### src/rtl/booth_pkg.sv
// Shared types and helpers for the iterative radix-4 Booth multiply-accumulate unit
// and its partial-product selector.
package booth_pkg;

    typedef enum logic [2:0] {
        PP_ZERO,
        PP_POS1,
        PP_POS2,
        PP_NEG1,
        PP_NEG2
    } pp_act_e;

    typedef enum logic [1:0] {
        S_IDLE,
        S_RUN,
        S_DONE
    } state_e;

    // One Booth digit per pair of bits, plus one more for the extension bits.
    function automatic int booth_iters(input int w);
        return w / 2 + 1;
    endfunction

    function automatic pp_act_e booth_decode(input logic [2:0] grp);
        pp_act_e act;
        case (grp)
            3'b001, 3'b010: act = PP_POS1;
            3'b011:         act = PP_POS2;
            3'b100:         act = PP_NEG2;
            3'b101, 3'b110: act = PP_NEG1;
            default:        act = PP_ZERO;
        endcase
        return act;
    endfunction

endpackage

### src/rtl/booth_pp_select.sv
// Radix-4 Booth partial-product selector: maps a 3-bit multiplier group and the
// (W+2)-bit extended multiplicand to a (W+3)-bit signed partial product.
module booth_pp_select
    import booth_pkg::*;
#(
    parameter int W = 8
) (
    input  logic [2:0]   group,
    input  logic [W+1:0] mcand,
    output logic [W+2:0] pp
);

    localparam logic [W+1:0] ONE = 1;

    pp_act_e      act;
    logic [W+1:0] neg;

    assign act = booth_decode(group);

    // Negation on the extended width keeps -(-2^(W-1)) representable.
    assign neg = ~mcand + ONE;

    // The two extension bits guarantee bits W+1 and W agree, so the left
    // shift for the 2x cases never loses the sign.
    always_comb begin
        pp = '0;
        case (act)
            PP_POS1: pp = {mcand[W+1], mcand};
            PP_POS2: pp = {mcand, 1'b0};
            PP_NEG1: pp = {neg[W+1], neg};
            PP_NEG2: pp = {neg, 1'b0};
            default: pp = '0;
        endcase
    end

endmodule

### src/rtl/booth_r4_mac.sv
// Iterative radix-4 Booth multiply-accumulate: product = addend + multiplicand * multiplier
// mod 2^(2W), one Booth digit retired per clock through a shared selector and adder.
module booth_r4_mac
    import booth_pkg::*;
#(
    parameter int W = 8
) (
    input  logic           clk,
    input  logic           rst,
    input  logic           start,
    input  logic           signed_mode,
    input  logic [W-1:0]   multiplicand,
    input  logic [W-1:0]   multiplier,
    input  logic [2*W-1:0] addend,
    output logic           busy,
    output logic           done,
    output logic [2*W-1:0] product
);

    localparam int N  = booth_iters(W);
    localparam int CW = $clog2(N);
    localparam logic [CW-1:0] LAST  = CW'(N - 1);
    localparam logic [CW-1:0] STEP  = CW'(1);

    state_e         state;
    logic [W+1:0]   mcand;
    logic [W+2:0]   mreg;
    logic [2*W-1:0] acc;
    logic [CW-1:0]  iter;

    logic           accept;
    logic [W+1:0]   mcand_ext;
    logic [W+1:0]   mplier_ext;
    logic [W+2:0]   pp;
    logic [2*W-1:0] pp_ext;
    logic [2*W-1:0] pp_shift;
    logic [2*W-1:0] acc_next;

    assign accept = start && (state != S_RUN);

    assign mcand_ext  = signed_mode ? {{2{multiplicand[W-1]}}, multiplicand} : {2'b00, multiplicand};
    assign mplier_ext = signed_mode ? {{2{multiplier[W-1]}}, multiplier}     : {2'b00, multiplier};

    // mreg[2:0] is always the current group {2i+1, 2i, 2i-1}; bit 0 starts as the implicit zero.
    booth_pp_select #(.W(W)) u_sel (
        .group (mreg[2:0]),
        .mcand (mcand),
        .pp    (pp)
    );

    assign pp_ext   = {{(W-3){pp[W+2]}}, pp};
    assign pp_shift = pp_ext << {iter, 1'b0};
    assign acc_next = acc + pp_shift;

    always_ff @(posedge clk or posedge rst) begin
        if (rst) begin
            state   <= S_IDLE;
            mcand   <= '0;
            mreg    <= '0;
            acc     <= '0;
            iter    <= '0;
            product <= '0;
        end else if (accept) begin
            state <= S_RUN;
            mcand <= mcand_ext;
            mreg  <= {mplier_ext, 1'b0};
            acc   <= addend;
            iter  <= '0;
        end else begin
            case (state)
                S_RUN: begin
                    acc  <= acc_next;
                    mreg <= {2'b00, mreg[W+2:2]};
                    iter <= iter + STEP;
                    if (iter == LAST) begin
                        product <= acc_next;
                        state   <= S_DONE;
                    end
                end
                S_DONE:  state <= S_IDLE;
                default: state <= S_IDLE;
            endcase
        end
    end

    assign busy = (state == S_RUN);
    assign done = (state == S_DONE);

endmodule

### config.mk
export PLATFORM = ihp-sg13g2
export DESIGN_NAME = booth_r4_mac
export DESIGN_NICKNAME = d
export VERILOG_FILES = /design/src/rtl/booth_pkg.sv /design/src/rtl/booth_pp_select.sv /design/src/rtl/booth_r4_mac.sv
export SDC_FILE = /design/constraint.sdc
export NUM_CORES = 1
export LEC_CHECK = 0
export BUFFER_PORTS_ARGS = -buffer_cell sg13g2_buf_2
export CAP_MARGIN = 10
export CORE_MARGIN = 30
export CORE_UTILIZATION = 61
export DETAILED_ROUTE_END_ITERATION = 16
export MAX_ROUTING_LAYER = Metal4
export PLACE_DENSITY_LB_ADDON = 0.1
export RECOVER_POWER = 50
export SETUP_SLACK_MARGIN = 0.2
export SKIP_CTS_REPAIR_TIMING = 1
export SLEW_MARGIN = 20
export SYNTH_ARGS = -nofsm -noshare
export SYNTH_HDL_FRONTEND = slang
export SYNTH_SLANG_ARGS = --single-unit
### constraint.sdc
create_clock -name clk -period 3.1 [get_ports clk]
set_input_delay 0.465 -clock clk [delete_from_list [all_inputs] [get_ports clk]]
set_output_delay 0.465 -clock clk [all_outputs]
set_load 0.1 [all_outputs]
==> out/metrics.yaml, run 1 <==
sta:
  fin_worst_skew_ps: 13.4
  finalHoldWorstSlack_ps: 285
  fmax_mhz: 355
  setup_viol: 0
  finalHoldViolCount: 0
  min_period_ps: 2820
  fin_crit_sh: 0.909
  rsz0062_at_grt: "false"
  tns_ps: 0
  slew_headroom: 0.843
  tightest_slew_ps: 394
  final_max_slew_viol_count: 0
  drv_fanout: 0
  fin_ws_ps: 283
detailed_routing:
  first_pass_iters: 5
  drc: 0
  metal2_length_um: 9380
  drt_wl_total_um: 19100
  wl_per_cell_um: 26.0
  drtAntennaViolNets: 0
  drtIter0Drc: 317
  vias: 4985
  via_per_inst: 6.78
  wl_metal4_um: 967
  wl_metal3_um: 8730
worst_setup_path:
  start_kind: "flop"
  cp-end-kind: "flop"
  rr_startpoint: "mreg[0]"
  cp_max_fo: 8
  path_class: "flop to flop"
  crit_path_start: "mreg[0]"
  critPathArrivalTime_ps: 2920
  cp.required_ps: 3210
yosys:
  synth.top_cell.area_share: 0.314
  yosysSeqAreaShare: 0.314
  synth_cell_types: 35
  synth_seq_cells: 56
  synthTopCellsByArea: "dfrbpq_1, o21ai_1, nand2_1, a221oi_1, mux2_1"
  syn_area_um2: 8750
  syn_inst: 642
  yosysWarnings: 1
  syn_nets: 678
  ys.flop_type: "dfrbpq_1"
  synth_area_leader_cell: "dfrbpq_1"
  avgSynthCellArea_um2: 13.6
finish:
  layout_common_cells: "buf_1, o21ai_1, buf_2"
  nFillCells: 736
  seqCellArea_um2: 2750
  layout.nets: 773
  diodes: 0
  area_growth_syn_to_layout_pct: 8.89
  drive_gt1_frac: 0.144
  mostFrequentLayoutCell: "buf_1"
  multi_input_area_um2: 5300
clock_tree:
  clk_pin_slew_ps: 60
  cts_tree: "built"
  cts_num_sinks: 56
  clk_latency_ps: 250
  htreeDepth: 3
  cts.path.max_buffers: 2
  root_buffer: "buf_4"
  cts_buffers: 9
global_route:
  grt_util_metal2: 0.189
  grt_pass1_wl_um: 29300
  grt-ovfl-total: 0
  grt_max_degree: 9
  grt.metal3_usage: 0.129
  grtUsageTotal: 0.108
  grt_pass1_vias: 4692
  antenna_found_initial: 0
  grtUsagemetal4: 0.00126
  busiest_layer: "Metal2"
status:
  status: "completed"
worst_hold_path:
  hp-start: "mreg[5]"
  hold_class: "flop to flop"
placed_design:
  gp_congestion: 0.639
  dpl.hpwl_um: 14800
  pre_cts_ws_ps: 44.7
  portBuffers: 53
floorplanning:
  coreArea_um2: 14000
  initial_utilization: 0.625
  pin_count: 54
  die_x_um: 180
  taps: 0
  std_cell_rows: 31
  die_h_um: 180
  dieArea_um2: 32300
job:
  cap_violations: 0
## critical path, stage by stage, from the launching register on
cell and delay (ps):
dfrbpq_2 220, buf_4 120, buf_1 120, a21o_1 130, a221oi_1 80, a221oi_1 110, buf_2 130, nand2_1 70
mux4_1 260, o21ai_1 170, nor2_1 70, or4_1 220, a221oi_1 140, buf_2 130, a21oi_2 130, or4_1 230
nand4_1 60, mux2_1 170, nor3_1 100
## cells in the mapped netlist (14+ instances only)
master,number
a21oi_1,43
a221oi_1,29
mux2_1,23
nor2_1,49
dfrbpq_1,56
nand2_1,67
a22oi_1,14
xnor2_1,17
a21o_1,21
nand2b_1,19
o21ai_1,73
inv_1,26
nor3_1,15
and2_1,21
nand3_1,18
buf_1,46
## through the flow
stage          instances   util  area (µm²)
2_1_floorplan        642      -        8750
3_3_place_gp         693  0.645        9030
5_1_grt              735  0.680        9530
6_report             735  0.680        9530
4_1_cts              702  0.654        9160
3_5_place_dp         693  0.645        9030
## worst paths after layout
| check | end | slack [ps] | cells after the start |
|---|---|---|---|
| max | acc[15] | 280 | 18 |
| min | mreg[3] | 290 | 2 |
| max reg2reg | acc[15] | 280 | 18 |
| min reg2reg | mreg[3] | 290 | 2 |
| max in group asynchronous | acc[4] | 2050 | 4 |
| min in group asynchronous | product[15] | 750 | 3 |
## layer usage
layer	share of wire	vias up
Metal1	-	2490
Metal2	0.49	2302
Metal3	0.46	193
Metal4	0.051	0
Metal5	0	-
## flip-flops by register name, indices dropped and copies added, names as in the netlist
name / flops
acc: 16
iter: 3
mcand: 9
mreg: 10
product: 16
state: 2
## cell type report
cell class	count	area share
multi-input cells	497	0.556
flip-flops and latches	56	0.289
repair buffers	147	0.126
inverters	26	0.0149
clock buffers	9	0.0137
## kinds of logic (layout without fill, tap and decap cells)
kind of cell,count (synthesis),after routing,share of synthesized area
multiplexers,26,26,0.0608
AND/OR/NAND/NOR,262,262,0.270
flip-flops,56,56,0.314
buffers and inverters,89,182,0.0910
XOR/XNOR,27,27,0.0448
AO/OA/AOI/OAI,182,182,0.220
Power of run 1 is not shown: default switching activity piles up to over one toggle a cycle in this logic, so the estimate is an artifact.
==> inputs of run 2 (changes only) <==
--- a/config.mk
+++ b/config.mk
@@ -5,7 +5,7 @@
 export SDC_FILE = /design/constraint.sdc
 export NUM_CORES = 1
 export LEC_CHECK = 0
-export BUFFER_PORTS_ARGS = -buffer_cell sg13g2_buf_2
+export BUFFER_PORTS_ARGS = -buffer_cell sg13g2_buf_4
 export CAP_MARGIN = 10
 export CORE_MARGIN = 30
 export CORE_UTILIZATION = 61
==> out/metrics.yaml, run 2 (synthesis gave the netlist of run 1 again) <==
sta:
  tns_ps: 0  # unchanged
  rsz0062_at_grt: "false"
  tightest_slew_ps: 426  # +32.2 ps
  min_period_ps: 2830  # +12.1 ps
  final_max_slew_viol_count: 0  # unchanged
  fin_worst_skew_ps: 11.5  # -1.92 ps
  fin_crit_sh: 0.913  # +0.00390
  fmax_mhz: 353  # -0.43%
  drv_fanout: 0  # unchanged
  slew_headroom: 0.830  # -0.0128
  setup_viol: 0  # unchanged
  finalHoldViolCount: 0  # unchanged
floorplanning:
  die_x_um: 180  # unchanged
  std_cell_rows: 31  # unchanged
  initial_utilization: 0.625  # unchanged
  pin_count: 54  # unchanged
  die_h_um: 180  # unchanged
  dieArea_um2: 32300  # unchanged
  coreArea_um2: 14000  # unchanged
  taps: 0  # unchanged
finish:
  nFillCells: 711  # -3.4%
  drive_gt1_frac: 0.129  # -0.0153
  area_growth_syn_to_layout_pct: 11.2
  mostFrequentLayoutCell: "buf_1"
  reg.largest.list: "acc x16, product x16, mreg x10"
  layout_common_cells: "buf_1, o21ai_1, nand2_1"
  layout.nets: 775  # +0.26%
  diodes: 0  # unchanged
worst_setup_path:
  cp_top_family: "compound AO/OA/AOI/OAI gates"
  path_class: "flop to flop"
  path_buf_inv: 3  # -1
  critPathArrivalTime_ps: 2950  # +30 ps
  crit_path_start: "mcand[1]"
  cp_max_fo: 8  # unchanged
  rr_startpoint: "mcand[1]"
  cp.required_ps: 3220  # about the same
  critPathSlowestCell: "dfrbpq_2"
  cpPeakStageDelay_ps: 240  # -20 ps
  rrSetupSlack_ps: 270  # about the same
  cp-end-kind: "flop"
  start_kind: "flop"
  r2r_end: "acc[13]"
  worstPathCellList: "buf_1 > o21ai_1 > mux2_1 > a22oi_1 > mux2_2 > nand4_1 > a21o_2 > a221oi_1 > or4_1 > a221oi_1 > buf_2 > a21oi_2 > buf_1 > nor3_1 > nor4_2 > xor2_1 > mux2_1"
  reg2regPathDepth: 17  # -1
global_route:
  grt_pass1_vias: 4674  # -0.38%
  grt-ovfl-total: 0  # unchanged
  grt_max_degree: 9  # unchanged
  antenna_found_initial: 0  # unchanged
  grtUsageTotal: 0.107  # -0.00107
  grt_pass1_wl_um: 29300  # about the same
detailed_routing:
  first_pass_iters: 5  # unchanged
  via_per_inst: 6.88  # +1.4%
  drtAntennaViolNets: 0  # unchanged
  wl_per_cell_um: 26.3  # +1.3%
  drc: 0  # unchanged
  drt_wl_total_um: 19400  # +1.6%
  vias: 5068  # +1.7%
  drtIter0Drc: 401  # +26%
worst_hold_path:
  hold-path-cell-count: 2  # unchanged
  hold_class: "flop to flop"
  hold_end: "product[5]"
  hp-start: "product[5]"
clock_tree:
  htreeDepth: 3  # unchanged
  cts_tree: "built"
  root_buffer: "buf_4"
  cts_buffers: 9  # unchanged
  clk_latency_ps: 240  # about the same
  clk_pin_slew_ps: 60  # about the same
  cts_num_sinks: 56  # unchanged
  cts.path.max_buffers: 2  # unchanged
placed_design:
  portBuffers: 53  # unchanged
  gp_congestion: 0.660  # +3.3%
  dpl.hpwl_um: 15000  # +1.2%
status:
  status: "completed"
job:
  cap_violations: 0  # unchanged
-- run 2: cell type report --
cell class                      instances  area [µm²]  area share
Timing Repair Buffer                  149        1440       0.147
Multi-Input combinational cell        497        5270       0.542
Clock buffer                            9         131      0.0134
Sequential cell                        56        2750       0.283
Inverter                               26         142      0.0145
-- run 2: worst register-to-register path: cells and delay by family (launching register included) --
family,cells,stage delay [ps]
AO/OA/AOI/OAI,6,930
XOR/XNOR,1,170
buffers and inverters,3,350
flip-flops,1,240
multiplexers,3,520
AND/OR/NAND/NOR,4,480
-- run 2: routing by layer --
metal / wire, µm / global-route usage
Metal4: 1340 / 0.00281
Metal5: 0 / -
Metal3: 8700 / 0.126
Metal2: 9350 / 0.188
-- run 2: through the flow --
stage / worst slack [ps] / instance area, µm² / hold WS [ps] / utilization / cells
after floorplan: 516 / 8750 / 260 / - / 642
after global placement: 153 / 9330 / 267 / 0.666 / 696
after detailed placement: 89.6 / 9330 / 271 / 0.666 / 696
after CTS: 60.0 / 9460 / 287 / 0.675 / 705
after global routing: 116 / 9730 / 301 / 0.695 / 737
final: 271 / 9730 / 284 / 0.695 / 737
-- run 2: how the worst max path moves through the flow --
stage	endpoint	slack, ps	cells after the start
after floorplan	acc[15]	520	15
after global placement	acc[15]	150	16
after detailed placement	acc[15]	90	16
after CTS	acc[15]	60	16
after global routing	acc[13]	120	17
final	acc[13]	270	17
Power of run 2 is left out for the same reason.
==> inputs of run 3 (changes only) <==
--- a/config.mk
+++ b/config.mk
@@ -8,7 +8,7 @@
 export BUFFER_PORTS_ARGS = -buffer_cell sg13g2_buf_4
 export CAP_MARGIN = 10
 export CORE_MARGIN = 30
-export CORE_UTILIZATION = 61
+export CORE_UTILIZATION = 58
 export DETAILED_ROUTE_END_ITERATION = 16
 export MAX_ROUTING_LAYER = Metal4
 export PLACE_DENSITY_LB_ADDON = 0.1
==> constraint.sdc (replaced) <==
create_clock -name clk -period 3.1 [get_ports clk]
set_input_delay 0.775 -clock clk [delete_from_list [all_inputs] [get_ports clk]]
set_output_delay 0.775 -clock clk [all_outputs]
set_load 0.1 [all_outputs]
==> out/metrics.yaml, run 3 (synthesis gave the netlist of run 1 again) <==
worst_setup_path:
  cp-end-kind: "flop"
  cp_max_fo: 7  # -1
  rr_startpoint: "mreg[0]"
  critPathArrivalTime_ps: 2910  # -40 ps
  cp.required_ps: 3230  # about the same
  path_class: "flop to flop"
  start_kind: "flop"
  rrSetupSlack_ps: 310  # +40 ps
  reg2regPathDepth: 20  # +3
  r2r_end: "acc[13]"
sta:
  tightest_slew_ps: 376  # -49.8 ps
  fin_worst_skew_ps: 6.73  # -4.72 ps
  slew_headroom: 0.850  # +0.0199
  fin_crit_sh: 0.900  # -0.0128
  tns_ps: 0  # unchanged
  final_max_slew_viol_count: 0  # unchanged
  min_period_ps: 2790  # -39.8 ps
  fmax_mhz: 359  # +1.4%
  finalHoldViolCount: 0  # unchanged
  setup_viol: 0  # unchanged
  drv_fanout: 0  # unchanged
  finalHoldWorstSlack_ps: 283  # -0.907 ps
  fin_ws_ps: 311  # +39.8 ps
  rsz0062_at_grt: "true"
global_route:
  grt_pass1_wl_um: 30400  # +3.6%
  antenna_found_initial: 0  # unchanged
  grt_max_degree: 9  # unchanged
  grtUsageTotal: 0.106  # -0.00137
  grt-ovfl-total: 0  # unchanged
  grt_pass1_vias: 4884  # +4.5%
clock_tree:
  htreeDepth: 3  # unchanged
  root_buffer: "buf_4"
  cts_num_sinks: 56  # unchanged
  clk_latency_ps: 240  # about the same
  cts.path.max_buffers: 2  # unchanged
  cts_tree: "built"
  clk_pin_slew_ps: 60  # about the same
  cts_buffers: 9  # unchanged
floorplanning:
  dieArea_um2: 33400  # +3.4%
  die_h_um: 183  # +1.7%
  die_x_um: 183  # +1.7%
  coreArea_um2: 14800  # +5.7%
  pin_count: 54  # unchanged
  std_cell_rows: 32  # +3.2%
  initial_utilization: 0.591  # -0.0338
  taps: 0  # unchanged
detailed_routing:
  wl_metal3_um: 8990  # +3.4%
  first_pass_iters: 4  # -1
  drt_wl_total_um: 19600  # +1.2%
  metal2_length_um: 9630  # +3.0%
  wl_per_cell_um: 25.8  # -2.0%
  drc: 0  # unchanged
  wl_metal4_um: 986  # -26%
  drtIter0Drc: 419  # +4.5%
  vias: 4994  # -1.5%
  via_per_inst: 6.56  # -4.6%
  drtAntennaViolNets: 0  # unchanged
placed_design:
  pre_cts_ws_ps: 59.3  # -30.3 ps
  gp_congestion: 0.643  # -2.6%
  portBuffers: 53  # unchanged
  dpl.hpwl_um: 15200  # +1.6%
finish:
  layout_common_cells: "buf_1, o21ai_1, nand2_1"
  area_growth_syn_to_layout_pct: 14.7
  layout.nets: 799  # +3.1%
  reg.largest.list: "acc x16, product x16, mreg x10"
  mostFrequentLayoutCell: "buf_1"
  diodes: 0  # unchanged
  drive_gt1_frac: 0.148  # +0.0196
  post-route-util: 0.678  # -0.0173
worst_hold_path:
  hp-start: "mreg[3]"
  hold-path-cell-count: 2  # unchanged
  hold_class: "flop to flop"
  hold_end: "mreg[1]"
status:
  status: "completed"
job:
  cap_violations: 0  # unchanged
[run 3: changes by cell type in the layout (fill, tap and decap cells not counted), moves of 2 or more]
| cell | delta |
|---|---|
| nor3_2 | +2 |
| buf_4 | +10 |
| buf_2 | +4 |
| nor4_1 | -2 |
| nor4_2 | +2 |
| nor3_1 | -2 |
| buf_1 | +9 |
[run 3: worst max-delay path, stage by stage (launching register included)]
cell	delay [ps]
dfrbpq_2	220
buf_4	120
buf_8	80
nand2b_1	80
mux2_1	100
a221oi_1	80
buf_2	110
buf_1	70
nor3_1	240
nor2_1	90
a21o_2	170
a221oi_1	160
or4_1	140
a221oi_1	80
buf_2	120
a21oi_2	190
buf_2	140
nor4_2	40
nor4_2	150
xor2_1	170
mux2_1	120
[run 3: layout make-up]
type                       instances  area (µm²)
fill                             786        4770
sequential                        56        2760
multi-input combinational        497        5300
clock buffer                       9         131
inverter                          26         142
timing repair buffer             173        1710
[run 3: worst max-delay path by stage]
stage,from,to,slack [ps],depth (start not counted)
3_3_place_gp,mcand[1],acc[15],200,16
2_1_floorplan,mcand[3],acc[15],520,15
5_1_grt,mreg[0],acc[14],130,20
4_1_cts,mreg[0],acc[15],10,17
3_5_place_dp,mreg[0],acc[15],60,17
6_report,mreg[0],acc[13],310,20
[run 3: metal layers]
metal / global-route usage / vias up / share of wire
Metal1: - / 2547 / -
Metal2: 0.183 / 2258 / 0.49
Metal3: 0.127 / 189 / 0.46
Metal4: 0.000530 / 0 / 0.050
Metal5: - / - / 0
[run 3: through the flow]
step / cells / cell area [µm²]
floorplan: 642 / 8750
global placement: 702 / 9380
detailed placement: 702 / 9380
CTS: 711 / 9510
global route: 761 / 10000
finish: 761 / 10000
Power of run 3 is left out for the same reason.
